### src/rtl/transc_pipe.sv
// Six-stage chroma transform pipeline: luma-knee bypass, LUT mean/scale
// remap with signed scaling, per-channel offset and saturation. All stages advance on ce.
module transc_pipe #(
    parameter int DW         = 8,
    parameter int FRAC       = 8,
    parameter int KL         = 125,
    parameter int KH         = 188,
    parameter int MEAN_KH_CR = 154,
    parameter int MEAN_KH_CB = 108
) (
    input  logic                 clk,
    input  logic                 rst,
    input  logic                 ce,
    input  logic                 in_valid,
    input  logic                 in_sel,
    input  logic [DW-1:0]        in_y,
    input  logic [DW-1:0]        in_c,
    output logic [DW-1:0]        lut_y,
    output logic                 lut_sel,
    input  logic [DW-1:0]        lut_mean,
    input  logic [DW+FRAC-1:0]   lut_wscale,
    output logic                 out_valid,
    output logic                 out_sel,
    output logic [DW-1:0]        out_c
);

    localparam int WW  = DW + FRAC;
    localparam int DFW = DW + 1;
    // Product width holds any diff * wscale exactly; sum keeps the same width so
    // adding the offset can never overflow.
    localparam int PFW = DFW + WW + 1;

    localparam logic [DW-1:0] KL_V   = DW'(KL);
    localparam logic [DW-1:0] KH_V   = DW'(KH);
    localparam logic [DW-1:0] OFF_CR = DW'(MEAN_KH_CR);
    localparam logic [DW-1:0] OFF_CB = DW'(MEAN_KH_CB);

    // stage 0
    logic                  s0_valid_q, s0_valid_d;
    logic                  s0_sel_q, s0_sel_d;
    logic [DW-1:0]         s0_y_q, s0_y_d;
    logic [DW-1:0]         s0_c_q, s0_c_d;
    // stage 1
    logic                  s1_valid_q, s1_valid_d;
    logic                  s1_sel_q, s1_sel_d;
    logic [DW-1:0]         s1_c_q, s1_c_d;
    logic                  s1_byp_q, s1_byp_d;
    logic [DW-1:0]         s1_mean_q, s1_mean_d;
    logic [WW-1:0]         s1_ws_q, s1_ws_d;
    // stage 2
    logic                  s2_valid_q, s2_valid_d;
    logic                  s2_sel_q, s2_sel_d;
    logic [DW-1:0]         s2_c_q, s2_c_d;
    logic                  s2_byp_q, s2_byp_d;
    logic signed [DFW-1:0] s2_diff_q, s2_diff_d;
    logic [WW-1:0]         s2_ws_q, s2_ws_d;
    // stage 3
    logic                  s3_valid_q, s3_valid_d;
    logic                  s3_sel_q, s3_sel_d;
    logic [DW-1:0]         s3_c_q, s3_c_d;
    logic                  s3_byp_q, s3_byp_d;
    logic signed [PFW-1:0] s3_prod_q, s3_prod_d;
    // stage 4
    logic                  s4_valid_q, s4_valid_d;
    logic                  s4_sel_q, s4_sel_d;
    logic [DW-1:0]         s4_c_q, s4_c_d;
    logic                  s4_byp_q, s4_byp_d;
    logic signed [PFW-1:0] s4_sum_q, s4_sum_d;
    // stage 5 (output)
    logic                  out_valid_q, out_valid_d;
    logic                  out_sel_q, out_sel_d;
    logic [DW-1:0]         out_c_q, out_c_d;

    logic signed [PFW-1:0] diff_ext;
    logic signed [PFW-1:0] ws_ext;
    logic signed [PFW-1:0] prod_full;
    logic signed [PFW-1:0] off_ext;
    logic [DW-1:0]         sat_c;

    assign lut_y     = s0_y_q;
    assign lut_sel   = s0_sel_q;
    assign out_valid = out_valid_q;
    assign out_sel   = out_sel_q;
    assign out_c     = out_c_q;

    always_comb begin
        diff_ext  = {{(PFW-DFW){s2_diff_q[DFW-1]}}, s2_diff_q};
        ws_ext    = {{(PFW-WW){1'b0}}, s2_ws_q};
        prod_full = diff_ext * ws_ext;
        off_ext   = {{(PFW-DW){1'b0}}, (s3_sel_q ? OFF_CB : OFF_CR)};

        if (s4_sum_q[PFW-1]) begin
            sat_c = '0;
        end else if (|s4_sum_q[PFW-2:DW]) begin
            sat_c = '1;
        end else begin
            sat_c = s4_sum_q[DW-1:0];
        end
    end

    always_comb begin
        s0_valid_d  = s0_valid_q;
        s0_sel_d    = s0_sel_q;
        s0_y_d      = s0_y_q;
        s0_c_d      = s0_c_q;
        s1_valid_d  = s1_valid_q;
        s1_sel_d    = s1_sel_q;
        s1_c_d      = s1_c_q;
        s1_byp_d    = s1_byp_q;
        s1_mean_d   = s1_mean_q;
        s1_ws_d     = s1_ws_q;
        s2_valid_d  = s2_valid_q;
        s2_sel_d    = s2_sel_q;
        s2_c_d      = s2_c_q;
        s2_byp_d    = s2_byp_q;
        s2_diff_d   = s2_diff_q;
        s2_ws_d     = s2_ws_q;
        s3_valid_d  = s3_valid_q;
        s3_sel_d    = s3_sel_q;
        s3_c_d      = s3_c_q;
        s3_byp_d    = s3_byp_q;
        s3_prod_d   = s3_prod_q;
        s4_valid_d  = s4_valid_q;
        s4_sel_d    = s4_sel_q;
        s4_c_d      = s4_c_q;
        s4_byp_d    = s4_byp_q;
        s4_sum_d    = s4_sum_q;
        out_valid_d = out_valid_q;
        out_sel_d   = out_sel_q;
        out_c_d     = out_c_q;

        if (ce) begin
            s0_valid_d  = in_valid;
            s0_sel_d    = in_sel;
            s0_y_d      = in_y;
            s0_c_d      = in_c;

            s1_valid_d  = s0_valid_q;
            s1_sel_d    = s0_sel_q;
            s1_c_d      = s0_c_q;
            s1_byp_d    = (s0_y_q >= KL_V) && (s0_y_q <= KH_V);
            s1_mean_d   = lut_mean;
            s1_ws_d     = lut_wscale;

            s2_valid_d  = s1_valid_q;
            s2_sel_d    = s1_sel_q;
            s2_c_d      = s1_c_q;
            s2_byp_d    = s1_byp_q;
            s2_diff_d   = $signed({1'b0, s1_c_q}) - $signed({1'b0, s1_mean_q});
            s2_ws_d     = s1_ws_q;

            // Arithmetic shift of a signed value floors toward negative infinity.
            s3_valid_d  = s2_valid_q;
            s3_sel_d    = s2_sel_q;
            s3_c_d      = s2_c_q;
            s3_byp_d    = s2_byp_q;
            s3_prod_d   = prod_full >>> FRAC;

            s4_valid_d  = s3_valid_q;
            s4_sel_d    = s3_sel_q;
            s4_c_d      = s3_c_q;
            s4_byp_d    = s3_byp_q;
            s4_sum_d    = s3_prod_q + off_ext;

            out_valid_d = s4_valid_q;
            out_sel_d   = s4_sel_q;
            out_c_d     = s4_byp_q ? s4_c_q : sat_c;
        end
    end

    always_ff @(posedge clk) begin
        if (rst) begin
            s0_valid_q  <= 1'b0;
            s0_sel_q    <= 1'b0;
            s0_y_q      <= '0;
            s0_c_q      <= '0;
            s1_valid_q  <= 1'b0;
            s1_sel_q    <= 1'b0;
            s1_c_q      <= '0;
            s1_byp_q    <= 1'b0;
            s1_mean_q   <= '0;
            s1_ws_q     <= '0;
            s2_valid_q  <= 1'b0;
            s2_sel_q    <= 1'b0;
            s2_c_q      <= '0;
            s2_byp_q    <= 1'b0;
            s2_diff_q   <= '0;
            s2_ws_q     <= '0;
            s3_valid_q  <= 1'b0;
            s3_sel_q    <= 1'b0;
            s3_c_q      <= '0;
            s3_byp_q    <= 1'b0;
            s3_prod_q   <= '0;
            s4_valid_q  <= 1'b0;
            s4_sel_q    <= 1'b0;
            s4_c_q      <= '0;
            s4_byp_q    <= 1'b0;
            s4_sum_q    <= '0;
            out_valid_q <= 1'b0;
            out_sel_q   <= 1'b0;
            out_c_q     <= '0;
        end else begin
            s0_valid_q  <= s0_valid_d;
            s0_sel_q    <= s0_sel_d;
            s0_y_q      <= s0_y_d;
            s0_c_q      <= s0_c_d;
            s1_valid_q  <= s1_valid_d;
            s1_sel_q    <= s1_sel_d;
            s1_c_q      <= s1_c_d;
            s1_byp_q    <= s1_byp_d;
            s1_mean_q   <= s1_mean_d;
            s1_ws_q     <= s1_ws_d;
            s2_valid_q  <= s2_valid_d;
            s2_sel_q    <= s2_sel_d;
            s2_c_q      <= s2_c_d;
            s2_byp_q    <= s2_byp_d;
            s2_diff_q   <= s2_diff_d;
            s2_ws_q     <= s2_ws_d;
            s3_valid_q  <= s3_valid_d;
            s3_sel_q    <= s3_sel_d;
            s3_c_q      <= s3_c_d;
            s3_byp_q    <= s3_byp_d;
            s3_prod_q   <= s3_prod_d;
            s4_valid_q  <= s4_valid_d;
            s4_sel_q    <= s4_sel_d;
            s4_c_q      <= s4_c_d;
            s4_byp_q    <= s4_byp_d;
            s4_sum_q    <= s4_sum_d;
            out_valid_q <= out_valid_d;
            out_sel_q   <= out_sel_d;
            out_c_q     <= out_c_d;
        end
    end

endmodule

### config.mk
export PLATFORM = asap7
export DESIGN_NAME = transc_pipe
export DESIGN_NICKNAME = d
export VERILOG_FILES = /design/src/rtl/transc_pipe.sv
export SDC_FILE = /design/constraint.sdc
export NUM_CORES = 1
export LEC_CHECK = 0
export BUFFER_PORTS_ARGS = -buffer_cell BUFx2_ASAP7_75t_R
export CAP_MARGIN = 5
export CORE_MARGIN = 2
export CORE_UTILIZATION = 55
export CORNER = WC
export DETAILED_ROUTE_END_ITERATION = 10
export GPL_TIMING_DRIVEN = 0
export MAX_ROUTING_LAYER = M5
export PLACE_DENSITY = 0.84
export REMOVE_ABC_BUFFERS = 1
export SETUP_SLACK_MARGIN = 50.0
export SLEW_MARGIN = 10
export SYNTH_ARGS = -nofsm -noshare
export SYNTH_HDL_FRONTEND = slang
export SYNTH_SLANG_ARGS = --single-unit
export TNS_END_PERCENT = 10
### constraint.sdc
# times in ps, capacitances in fF
create_clock -name clk -period 3390 [get_ports clk]
set_clock_uncertainty 5 [all_clocks]
set_input_delay 339 -clock clk [delete_from_list [all_inputs] [get_ports clk]]
set_output_delay 339 -clock clk [all_outputs]
set_load 1 [all_outputs]
* Word-level counts from Yosys, hierarchy flattened
Cells that the tools add are included.
** Storage, ports and cells
- Memories kept :: 0
- Register bits after elaboration :: 165
- Output and inout bits :: 19
- Bits in read-only memories :: 0
- Word-level logic and storage cells :: 40
- Latch bits :: 0
- RAM bits :: 0
** Operators by class
- Multiplexer cells :: 4
- Multipliers :: 1
- Shifts and indexed selects :: 0
- Add/sub/neg operators :: 2
- Reduce and logical (&&, ||, !) cells :: 2
- Magnitude comparators :: 2
- Equality and inequality tests :: 0
- Bitwise operators :: 0
- Div/mod/pow operators :: 0
** Operators with widths (number)
- $mux W8 :: 4
- $mul A9 B17 Y26 :: 1
- $add A18 B9 Y19 :: 1
- $reduce_or A17 Y1 :: 1
- $sub A8 B8 Y9 :: 1
- $ge A8 B7 Y1 const B :: 1
- $le A8 B8 Y1 const B :: 1
- $logic_and A1 B1 Y1 :: 1

* Depth between registers and ports, before layout
Gate-level depths: netlist of run 1.
- Depth in word-level cells :: 4
- Gate-level depth with buffers :: 25

* Worst setup path after synthesis of run 1
No wires, ideal clock.
- Kind :: register to register
- Start point :: register s2_diff_q[7]
- End point :: register s3_prod_q[11]
- Buffers on the path :: 3
- Period minus slack after synthesis :: 1342.1 ps
- Setup time :: 26.9 ps
- Arrival :: 1310.3 ps
- Setup slack :: 2047.9 ps
- Stages on the path, launching flop included :: 23
- Path through :: DFFHQNx1 BUFx2 BUFx2 NOR2x1 FAx1 INVx1 FAx1 INVx1 FAx1 INVx1 FAx1 FAx1 FAx1 MAJx2 OA222x2 AND3x1 OR5x1 AOI211x1 OA21x2 OAI22x1 XNOR2x1 OA211x2 BUFx6f
** On the way
- Word-level cells in the longest chain between the ends :: 1
** Ends and longest elaborated chain
- start, declared :: line 55 : logic signed [DFW-1:0] s2_diff_q, s2_diff_d;
- start signal, assigned :: line 217 : s2_diff_q <= s2_diff_d;
- $mul A9 B17 Y26 :: line 89 : prod_full = diff_ext * ws_ext;
- end signal, assigned :: line 223 : s3_prod_q <= s3_prod_d;
- end, declared :: line 62 : logic signed [PFW-1:0] s3_prod_q, s3_prod_d;
No other way between the ends.
A chain may end at the register's enable or synchronous reset.

* Final worst setup path of run 1
- Start point :: register s2_diff_q[8]
- End point :: register s3_prod_q[13]
The elaborated chain is that of the path after synthesis.

==> summary.md, run 1 <==
| Metric | Value |
|---|---|
| Maxcap violations | `0` |
| Via density | `6.99` |
| Arrival @ worst endpoint | `1600 ps` |
| Drt drc | `0` |
| Psw | `0.0000517 W` |
| Hold path depth | `1` |
| Largest cells by area after synthesis | `DFFHQNx1, FAx1, OA211x2, BUFx2, NOR2x1` |
| Clock power frac | `0.295` |
| Congestion Overflow GR | `0` |
| RD Place Congestion | `0.642` |
| Reg2reg start | `s2_diff_q[8]` |
| Main synth FF type | `DFFHQNx1` |
| Worst EP required | `3489 ps` |
| Synth-to-layout area growth | `3.17%` |
| Post-Syn Area | `173 sq um` |
| First-pass GRT wire length | `4640 microns` |
| #FFs+latches synth | `158` |
| Maximum vdd drop | `365 uV` |
| Startpoint Class | `register` |
| Syn Inst Count | `1453` |
| Max Root-Sink Buffers | `2` |
| # fillers | `1364` |
| Crit end category | `register` |
| P_int | `0.0000961 W` |
| Clk sinks | `158` |
| Achievable Freq | `0.666 GHz` |
| Antenna-violating nets left | `0` |
| CTS Buf Count | `17` |
| Reg2Reg Capture Point | `s3_prod_q[13]` |
| Die height | `21.7 microns` |
| Slew Limit Fails | `0` |
| Min-Delay Path Class | `reg2reg` |
| Detailed-router iteration count before antenna repair | `4` |
| Post-synth ARST share | `0` |
| Fraction of layout cells with a size suffix above 1 | `0.330` |
| Width of the die | `21.7 microns` |
| WL final | `2740 microns` |
| Pin slew with the least headroom to its limit | `276 ps` |
| Sequential fraction of design power | `0.357` |
| Reg2reg setup slack | `1889 ps` |
| Largest net degree at the start of global routing | `67` |
| Hold Startpoint | `out_c[5]` |
| # diodes | `0` |
| Sequential Area | `46.1 sq um` |
| Tot GR Track Use | `0.0934` |
| Core area | `310 sq um` |
| # Post-CTS Setup Buffers | `0` |
| Crit-path cells | `INVx1, AND2x2, FAx1, INVx1, FAx1, INVx1, FAx1, INVx1, FAx1, FAx1, FAx1, MAJx2, OA222x2, AND3x1, OR5x1, AOI211x1, OA21x2, OA211x2, NAND2x1, AND5x1` |
| Multi-input gate area | `101 sq um` |
| CP peak stage delay | `194 ps` |
| CTS resizes | `0` |
| Ports | `64` |
| Worst Hold End | `out_c[5]` |
| Top cell type by total area after synthesis | `DFFHQNx1` |
| CTS tree | `done` |
| Setup Viol. Count Final | `0` |
| Crit-path most repeated cell | `FAx1` |
| Vias | `10.3k` |
| H-Tree Depth | `4` |
| Gate power share | `0.347` |
| # hold bufs at CTS | `0` |
| Worst R2R Path Depth | `20` |
| Most common library cells after synthesis | `INVx1, BUFx2, DFFHQNx1` |
| I/O Buffers | `63` |
| Seq/Total Area, Yosys | `0.266` |
| Period utilization | `0.443` |
| Min Tclk post-route | `1501 ps` |
| Root Driver | `BUFx4` |
| Post-DR wirelength/cell | `1.85 microns` |
| Final Power | `0.000150 W` |
| Most common cell in the netlist | `INVx1` |
| Setup CP Type | `reg2reg` |
| CP max stage cell | `FAx1` |
| Row Count | `65` |
| Fin. Hold Viols | `0` |
| Distinct cells, synth | `40` |
| Final #Nets | `1482` |
| Switch share | `0.345` |
| TNS Setup | `0 ps` |
| Leakage | `2000 nW` |
| Yosys top cell area share | `0.266` |
| Status | `complete, no violations` |
| RSZ-0062 raised after global routing | `false` |
| Vias in the first global route | `9873` |
| Detailed Route Iter0 Violations | `343` |
| CP Buf/Inv Count | `4` |
| Initial Util | `0.558` |
| Clk Latency, worst-skew pair | `131 ps` |
| Power per cell area | `839 nW/um^2` |
| Slew margin rel. | `0.139` |
| CTS clk-pin slew, worst paths | `28 ps` |
| Post-synthesis average cell area | `0.119 sq um` |
| Post-DP HPWL | `2050 microns` |
| CP delay by family, top | `adder cells` |
| Total die area | `472 sq um` |
| Synth warnings | `1` |
| CP Max Fanout | `15` |
## how the worst max path moves through the flow
| stage | startpoint | to | cells past startpoint |
|---|---|---|---|
| after global placement | ce | s3_prod_q[12] | 5 |
| after floorplan | ce | s3_prod_q[12] | 4 |
| after global routing | s2_diff_q[8] | s3_prod_q[13] | 20 |
| after CTS | s2_diff_q[8] | s3_prod_q[13] | 20 |
| after detailed placement | s2_diff_q[8] | s3_prod_q[13] | 20 |
| final | s2_diff_q[8] | s3_prod_q[13] | 20 |
## stage by stage
stage               worst slack, ps  hold WS [ps]  std cells   util  area (sq um)
finish                         1889          83.0       1481  0.576           178
global route                   1827          87.2       1481  0.576           178
CTS                            1894          84.0       1477  0.574           178
detailed placement             1894          82.5       1445  0.548           170
global placement               1142          83.2       1429  0.534           165
floorplan                      1890          79.3       1236      -           157
## cell type report
cell class | count | area share
Inverter | 230 | 0.0569
Tap cell | 130 | 0.0212
Timing Repair Buffer | 83 | 0.0523
Sequential cell | 158 | 0.258
Clock buffer | 18 | 0.0213
Multi-Input combinational cell | 848 | 0.565
Clock inverter | 14 | 0.0246
## power by group through the flow
stage                logic, W  registers [W]  clock network, W
floorplan           0.0000456      0.0000550                 0
global placement    0.0000513      0.0000558                 0
detailed placement  0.0000515      0.0000552                 0
CTS                 0.0000516      0.0000538         0.0000446
global route        0.0000547      0.0000538         0.0000461
finish              0.0000520      0.0000535         0.0000443
## sequential cells by signal, indices dropped and copies added (netlist names), 8 cells and up
name	flops
s4_sum_q	19
s3_prod_q	18
s1_ws_q	16
s2_ws_q	16
s2_diff_q	9
lut_y	8
out_c	8
s0_c_q	8
s1_c_q	8
s1_mean_q	8
s2_c_q	8
s3_c_q	8
s4_c_q	8
## routing by layer
metal,routed length (microns),track usage,up-vias
M1,-,-,4015
M2,1030,0.163,5799
M3,1440,0.149,473
M4,206,0.0178,62
M5,70,0.0168,0
M6,0,-,0
M7,0,-,-
## kinds of logic (layout without fill, tap and decap cells)
logic type               count (synthesis)  after routing  share of synthesized area
AO/OA/AOI/OAI                          249            249                      0.170
buffers and inverters                  447            345                      0.150
XOR/XNOR                                80             80                     0.0745
AND/OR/NAND/NOR                        398            398                      0.205
adder cells (fa/ha/maj)                121            121                      0.134
flip-flops                             158            158                      0.266
## placed cells by master, fill, tap and decap left out, drive strengths merged
| master | synthesis | final |
|---|---|---|
| AND2 | 37 | 37 |
| AND3 | 14 | 14 |
| AND4 | 5 | 5 |
| AND5 | 2 | 2 |
| AO21 | 38 | 38 |
| AO211 | 2 | 2 |
| AO221 | 3 | 3 |
| AO32 | 1 | 1 |
| AOI21 | 12 | 12 |
| AOI211 | 17 | 17 |
| AOI22 | 1 | 1 |
| AOI221 | 1 | 1 |
| BUF | 217 | 101 |
| CKINVDC | 0 | 12 |
| DFFHQN | 158 | 158 |
| FA | 99 | 99 |
| INV | 230 | 232 |
| MAJ | 22 | 22 |
| NAND2 | 140 | 140 |
| NAND3 | 2 | 2 |
| NOR2 | 144 | 144 |
| NOR3 | 2 | 2 |
| OA21 | 19 | 19 |
| OA211 | 142 | 142 |
| OA222 | 1 | 1 |
| OA31 | 2 | 2 |
| OAI21 | 9 | 9 |
| OAI22 | 1 | 1 |
| OR2 | 23 | 23 |
| OR3 | 21 | 21 |
| OR4 | 6 | 6 |
| OR5 | 2 | 2 |
| XNOR2 | 52 | 52 |
| XOR2 | 28 | 28 |
Note: power is estimated with default switching activity, not from simulation.
==> run 2, diff against run 1 <==
Settings changed: PLACE_DENSITY 0.84 to 0.87.
Clock period 3390 ps to 1347 ps, I/O delays scaled along.
==> run 2 against run 1 <==
Via count rose by 3.1%; global-route usage rose by 0.16 points; sequential share of layout area fell by 0.28 points; wire length rose by 6.1%; clock power rose to 2.5 times the previous value; critical path type unchanged; first-iteration DRC count fell by 18%; highest routed layer unchanged; flip-flop and latch count did not move; core utilization rose by 0.87 points.
==> summary.md, run 2 (synthesis results as in run 1) <==
| Metric | Value |
|---|---|
| RSZ-0062 raised after global routing | `false (unchanged)` |
| Largest register FFs | `19 (unchanged)` |
| Largest registers | `s4_sum_q (19), s3_prod_q (18) (unchanged)` |
| Min-Delay Path Class | `in2reg (was reg2reg)` |
| Hold Startpoint | `lut_wscale[9] (was out_c[5])` |
| Slew margin rel. | `0.259 (was 0.139)` |
| Post-DP Area | `170 sq um (about the same)` |
| Vias in the first global route | `10.1k (was 9873)` |
| Clk Latency, worst-skew pair | `134 ps (was 131 ps)` |
| Largest Register | `s4_sum_q (unchanged)` |
| Reg2Reg Capture Point | `s3_prod_q[13] (unchanged)` |
| Maxcap violations | `0 (unchanged)` |
| Maximum vdd drop | `1010 uV (was 365 uV)` |
| # diodes | `0 (unchanged)` |
| I/O Buffers | `63 (unchanged)` |
| CP Max Fanout | `10 (was 15)` |
| Root Driver | `BUFx4 (unchanged)` |
| Fraction of layout cells with a size suffix above 1 | `0.359 (was 0.330)` |
| CTS clk-pin slew, worst paths | `36 ps (was 28 ps)` |
| CTS tree | `done (unchanged)` |
| Pin slew with the least headroom to its limit | `237 ps (was 276 ps)` |
| Worst R2R Path Depth | `22 (was 20)` |
| Drt drc | `0 (unchanged)` |
| CTS Buf Count | `17 (unchanged)` |
| Setup Viol. Count Final | `0 (unchanged)` |
| Slew Limit Fails | `0 (unchanged)` |
| Worst EP required | `1449 ps (was 3489 ps)` |
| Vias | `10.7k (was 10.3k)` |
| Worst Setup SP | `s2_ws_q[7] (was s2_diff_q[8])` |
| Startpoint Class | `register (unchanged)` |
| Largest net degree at the start of global routing | `66 (was 67)` |
| Multi-input gate area | `101 sq um (unchanged)` |
| Power per cell area | `2090 nW/um^2 (was 839 nW/um^2)` |
| Sequential Area | `46.3 sq um (was 46.1 sq um)` |
| Final instance area | `181 sq um (was 178 sq um)` |
| H-Tree Depth | `4 (unchanged)` |
| Status | `complete, no violations (unchanged)` |
| Detailed-router iteration count before antenna repair | `4 (unchanged)` |
| Fin. Hold Viols | `0 (unchanged)` |
| Reg2reg setup slack | `77 ps (was 1889 ps)` |
| RD Place Congestion | `0.633 (was 0.642)` |
| Detailed Route Iter0 Violations | `282 (was 343)` |
| WL final | `2910 microns (was 2740 microns)` |
| Antenna-violating nets left | `0 (unchanged)` |
| Arrival @ worst endpoint | `1372 ps (was 1600 ps)` |
| Core area | `310 sq um (unchanged)` |
| Post-DR wirelength/cell | `1.92 microns (was 1.85 microns)` |
| # hold bufs at CTS | `0 (unchanged)` |
| Period utilization | `0.943 (was 0.443)` |
| Commonest cells after routing, fill and taps aside | `INVx1, NOR2x1, DFFHQNx1 (was INVx1, DFFHQNx1, NOR2x1)` |
| Tot GR Track Use | `0.0950 (was 0.0934)` |
| Final core utilization | `0.585 (was 0.576)` |
| Congestion Overflow GR | `0 (unchanged)` |
| Min Tclk post-route | `1270 ps (was 1501 ps)` |
| Ports | `64 (unchanged)` |
| Gr busiest metal | `M3 (was M2)` |
| Worst setup path endpoint | `s3_prod_q[13] (unchanged)` |
| First-pass GRT wire length | `4720 microns (was 4640 microns)` |
| Hold path depth | `2 (was 1)` |
| Via density | `7.02 (was 6.99)` |
| Achievable Freq | `0.787 GHz (was 0.666 GHz)` |
| M3 Usage GRT | `0.160 (was 0.149)` |
| Total die area | `472 sq um (unchanged)` |
| Crit end category | `register (unchanged)` |
| Row Count | `65 (unchanged)` |
| Initial Util | `0.558 (unchanged)` |
| Reg2reg start | `s2_ws_q[7] (was s2_diff_q[8])` |
| Clk sinks | `158 (unchanged)` |
| Leakage | `2060 nW (was 2000 nW)` |
| M2 Track Usage GR | `0.160 (was 0.163)` |
| Most common cell after layout, fill and taps aside | `INVx1 (unchanged)` |
| Grt M4 use | `0.0161 (was 0.0178)` |
| Post-DP HPWL | `2030 microns (was 2050 microns)` |
| Width of the die | `21.7 microns (unchanged)` |
| Max Root-Sink Buffers | `2 (unchanged)` |
| Die height | `21.7 microns (unchanged)` |
| Final #Nets | `1520 (was 1482)` |
| Synth-to-layout area growth | `4.73% (was 3.17%)` |
| # fillers | `1257 (was 1364)` |
| Setup CP Type | `reg2reg (unchanged)` |
run 2: changes by cell type in the layout (fill, tap and decap cells not counted), moves of 2 or more:
cell,before,now
CKINVDCx10,0,2
BUFx2,62,96
BUFx3,0,5
DFFHQNx1,156,143
DFFHQNx2,2,15
CKINVDCx6p67,3,1
run 2: worst min-delay path by stage:
stage / to
finish: s1_ws_q[9]
global route: s1_ws_q[9]
global placement: out_c[3]
floorplan: out_c[0]
detailed placement: out_c[0]
CTS: s1_ws_q[9]
run 2: power by group:
group | total (W) | switching, W | internal, W
Clock | 0.000112 | 0.0000564 | 0.0000553
Sequential | 0.000133 | 0.0000111 | 0.000121
Combinational | 0.000133 | 0.0000643 | 0.0000675
run 2: cell type report:
| cell class | count | area share |
|---|---|---|
| multi-input combinational | 848 | 0.557 |
| sequential | 158 | 0.256 |
| timing repair buffer | 120 | 0.0665 |
| inverter | 230 | 0.0563 |
| clock inverter | 14 | 0.0225 |
| clock buffer | 18 | 0.0210 |
| tap | 130 | 0.0209 |
| timing repair inverter | 1 | 0.000322 |
run 2: timing repair:
action	4_1_cts	5_1_grt
pin swaps	1	7
gates resized for setup	10	5
endpoints found under the setup margin	7	3
hold endpoints to repair	0	0
setup buffers	10	31
gates cloned	0	1
run 2: through the flow:
stage	total power [W]	worst slack [ps]	hold slack, ps	setup TNS (ps)	cells
6_report	0.000378	77.0	40.6	0	1519
5_1_grt	0.000390	34.4	36.0	0	1519
4_1_cts	0.000377	50.6	43.0	0	1487
3_5_place_dp	0.000265	-135	81.5	-451	1445
3_3_place_gp	0.000267	-684	83.0	-59399	1429
2_1_floorplan	0.000251	-15.4	79.3	-16.2	1236
run 2: layer usage:
| metal | vias to the layer above | share of wire | routed length (microns) |
|---|---|---|---|
| M1 | 4089 | - | - |
| M2 | 5924 | 0.35 | 1030 |
| M3 | 605 | 0.54 | 1560 |
| M4 | 48 | 0.090 | 261 |
| M5 | 0 | 0.019 | 56 |
| M6 | 0 | 0 | 0 |
| M7 | - | 0 | 0 |
run 2: worst max-delay path, stage by stage (launching register included):
cell,delay (ps)
DFFHQNx2,128
NOR2x1,47
FAx1,75
INVx1,27
FAx1,68
INVx1,30
FAx1,63
INVx1,27
FAx1,90
NOR2x1,62
OR3x1,49
AOI21x1,17
OA31x2,57
FAx1,55
MAJx2,56
OA222x2,48
AND3x1,49
OR5x1,46
AOI211x1,59
OA21x2,59
OA211x2,53
NAND2x1,18
AND5x1,54
==> run 3, diff against run 2 <==
Settings changed: CORE_UTILIZATION 55 to 54, PLACE_DENSITY 0.87 to 0.85.
==> run 3 against run 2 <==
Cell area fell by 0.56%; via count fell by 0.61%; sequential power barely moved; flip-flop and latch count did not move.
==> summary.md, run 3 (synthesis results as in run 1) <==
| Metric | Value |
|---|---|
| Vias in the first global route | `9841 (was 10.1k)` |
| # fillers | `1333 (was 1257)` |
| Post-place setup slack | `-142 ps (was -135 ps)` |
| Initial Util | `0.553 (was 0.558)` |
| Core area | `313 sq um (was 310 sq um)` |
| Status | `complete, no violations (unchanged)` |
| Congestion Overflow GR | `0 (unchanged)` |
| WL final | `2790 microns (was 2910 microns)` |
| Fin. Hold Viols | `0 (unchanged)` |
| Clk sinks | `158 (unchanged)` |
| RSZ-0062 raised after global routing | `false (unchanged)` |
| H-Tree Depth | `4 (unchanged)` |
| Via density | `7.05 (was 7.02)` |
| WL M2 | `1030 microns (about the same)` |
| Power per cell area | `2070 nW/um^2 (was 2090 nW/um^2)` |
| CP Max Fanout | `10 (unchanged)` |
| Largest net degree at the start of global routing | `65 (was 66)` |
| Pin slew with the least headroom to its limit | `222 ps (was 237 ps)` |
| Die height | `21.9 microns (was 21.7 microns)` |
| Routed length on M4 | `235 microns (was 261 microns)` |
| CTS clk-pin slew, worst paths | `29 ps (was 36 ps)` |
| Detailed Route Iter0 Violations | `289 (was 282)` |
| Row Count | `65 (unchanged)` |
| Min-Delay Path Class | `in2reg (unchanged)` |
| Vias | `10.6k (was 10.7k)` |
| M3 Wirelength | `1450 microns (was 1560 microns)` |
| RD Place Congestion | `0.653 (was 0.633)` |
| Root Driver | `BUFx4 (unchanged)` |
| Hold WS | `47.3 ps (was 40.6 ps)` |
| Post-DP HPWL | `2060 microns (was 2030 microns)` |
| # diodes | `0 (unchanged)` |
| Total die area | `479 sq um (was 472 sq um)` |
| Achievable Freq | `0.804 GHz (was 0.787 GHz)` |
| Period utilization | `0.923 (was 0.943)` |
| Min Tclk post-route | `1243 ps (was 1270 ps)` |
| Most common cell after layout, fill and taps aside | `INVx1 (unchanged)` |
| Fraction of layout cells with a size suffix above 1 | `0.349 (was 0.359)` |
| First-pass GRT wire length | `4630 microns (was 4720 microns)` |
| Reg2reg setup slack | `104 ps (was 77 ps)` |
| Setup Viol. Count Final | `0 (unchanged)` |
| Final core utilization | `0.576 (was 0.585)` |
| CTS Buf Count | `17 (unchanged)` |
| Largest register FFs | `19 (unchanged)` |
| Synth-to-layout area growth | `4.15% (was 4.73%)` |
| Largest registers | `s4_sum_q (19), s3_prod_q (18) (unchanged)` |
| Detailed-router iteration count before antenna repair | `4 (unchanged)` |
| Commonest cells after routing, fill and taps aside | `INVx1, DFFHQNx1, NOR2x1 (was INVx1, NOR2x1, DFFHQNx1)` |
| Tot GR Track Use | `0.0926 (was 0.0950)` |
| Post-DR wirelength/cell | `1.86 microns (was 1.92 microns)` |
| Max Root-Sink Buffers | `2 (unchanged)` |
| Worst EP required | `1448 ps (was 1449 ps)` |
| Slack of the critical path | `104 ps (was 77.0 ps)` |
| CTS tree | `done (unchanged)` |
| Maxcap violations | `0 (unchanged)` |
| Maximum vdd drop | `989 uV (was 1010 uV)` |
| Clk Latency, worst-skew pair | `130 ps (was 134 ps)` |
| Final #Nets | `1504 (was 1520)` |
| Width of the die | `21.9 microns (was 21.7 microns)` |
| Arrival @ worst endpoint | `1345 ps (was 1372 ps)` |
| Crit end category | `register (unchanged)` |
| Startpoint Class | `register (unchanged)` |
| Max layer used | `M5 (unchanged)` |
| # hold bufs at CTS | `0 (unchanged)` |
| Slew margin rel. | `0.305 (was 0.259)` |
| Antenna-violating nets left | `0 (unchanged)` |
| I/O Buffers | `63 (unchanged)` |
| Slew Limit Fails | `0 (unchanged)` |
| Setup CP Type | `reg2reg (unchanged)` |
| Leakage | `2030 nW (was 2060 nW)` |
| Largest Register | `s4_sum_q (unchanged)` |
| Ports | `64 (unchanged)` |
| Drt drc | `0 (unchanged)` |
==> run 3: cell types whose count changed in the layout (fill, tap and decap cells not counted), moves of 2 or more <==
cell          previous run  this run
BUFx2                   96        82
CKINVDCx5p33             0         3
DFFHQNx2                15        12
INVx5                    2         0
INVx3                    0         2
DFFHQNx1               143       146
CKINVDCx6p67             1         3
CKINVDCx8                6         4
BUFx3                    5         3
==> run 3: through the flow <==
stage	instances	area, sq um	setup TNS, ps	power (W)
floorplan	1236	157	-16.2	0.000251
CTS	1484	178	0	0.000373
finish	1503	180	0	0.000373
global placement	1429	165	-59268	0.000267
global route	1503	180	0	0.000385
detailed placement	1446	170	-483	0.000266
==> run 3: final cells by class <==
class | instances | area, sq um | area share
clock buffers | 18 | 3.81 | 0.0211
repair buffers | 105 | 11.0 | 0.0612
multi-input cells | 848 | 101 | 0.560
well taps | 130 | 3.79 | 0.0210
flip-flops and latches | 158 | 46.2 | 0.257
inverters | 230 | 10.2 | 0.0566
clock inverters | 14 | 4.20 | 0.0233
==> run 3: worst max-delay path, stage by stage (launching register included) <==
cell and delay, ps:
DFFHQNx1 151, NOR2x1 63, XOR2x2 62, XNOR2x2 57
OR2x2 36, INVx1 19, FAx1 61, INVx1 26
FAx1 74, BUFx3 43, NOR2x1 16, OR3x1 56
AOI21x1 20, OA31x2 52, FAx1 45, MAJx2 54
OA222x2 47, AND3x1 35, OR5x1 79, AOI211x1 43
BUFx3 43, OAI21x1 15, AOI21x1 25, OR4x1 31
AND5x1 59
==> run 3: timing repair <==
action | in CTS | in global routing
setup buffers | 6 | 19
setup endpoints to repair | 7 | 3
gates resized for setup | 7 | 6
pin swaps | 2 | 7
==> run 3: per-layer routing <==
layer  global-route usage  vias to the layer above
M1                      -                     4059
M2                  0.159                     5909
M3                  0.149                      561
M4                 0.0182                       72
M5                 0.0175                        0
M6                      -                        0
M7                      -                        -
==> run 3: worst paths after layout <==
check                startpoint  cells after the start       endpoint
setup / recovery     s2_ws_q[3]                     24  s3_prod_q[13]
hold / removal    lut_wscale[8]                      2     s1_ws_q[8]
setup reg to reg     s2_ws_q[3]                     24  s3_prod_q[13]
hold reg to reg        out_c[5]                      1       out_c[5]
==> run 3: power by group <==
part           total [W]  internal (W)  switching, W
Clock           0.000108     0.0000542     0.0000540
Combinational   0.000132     0.0000670     0.0000631
Sequential      0.000134      0.000121     0.0000116
Total           0.000373      0.000243      0.000129
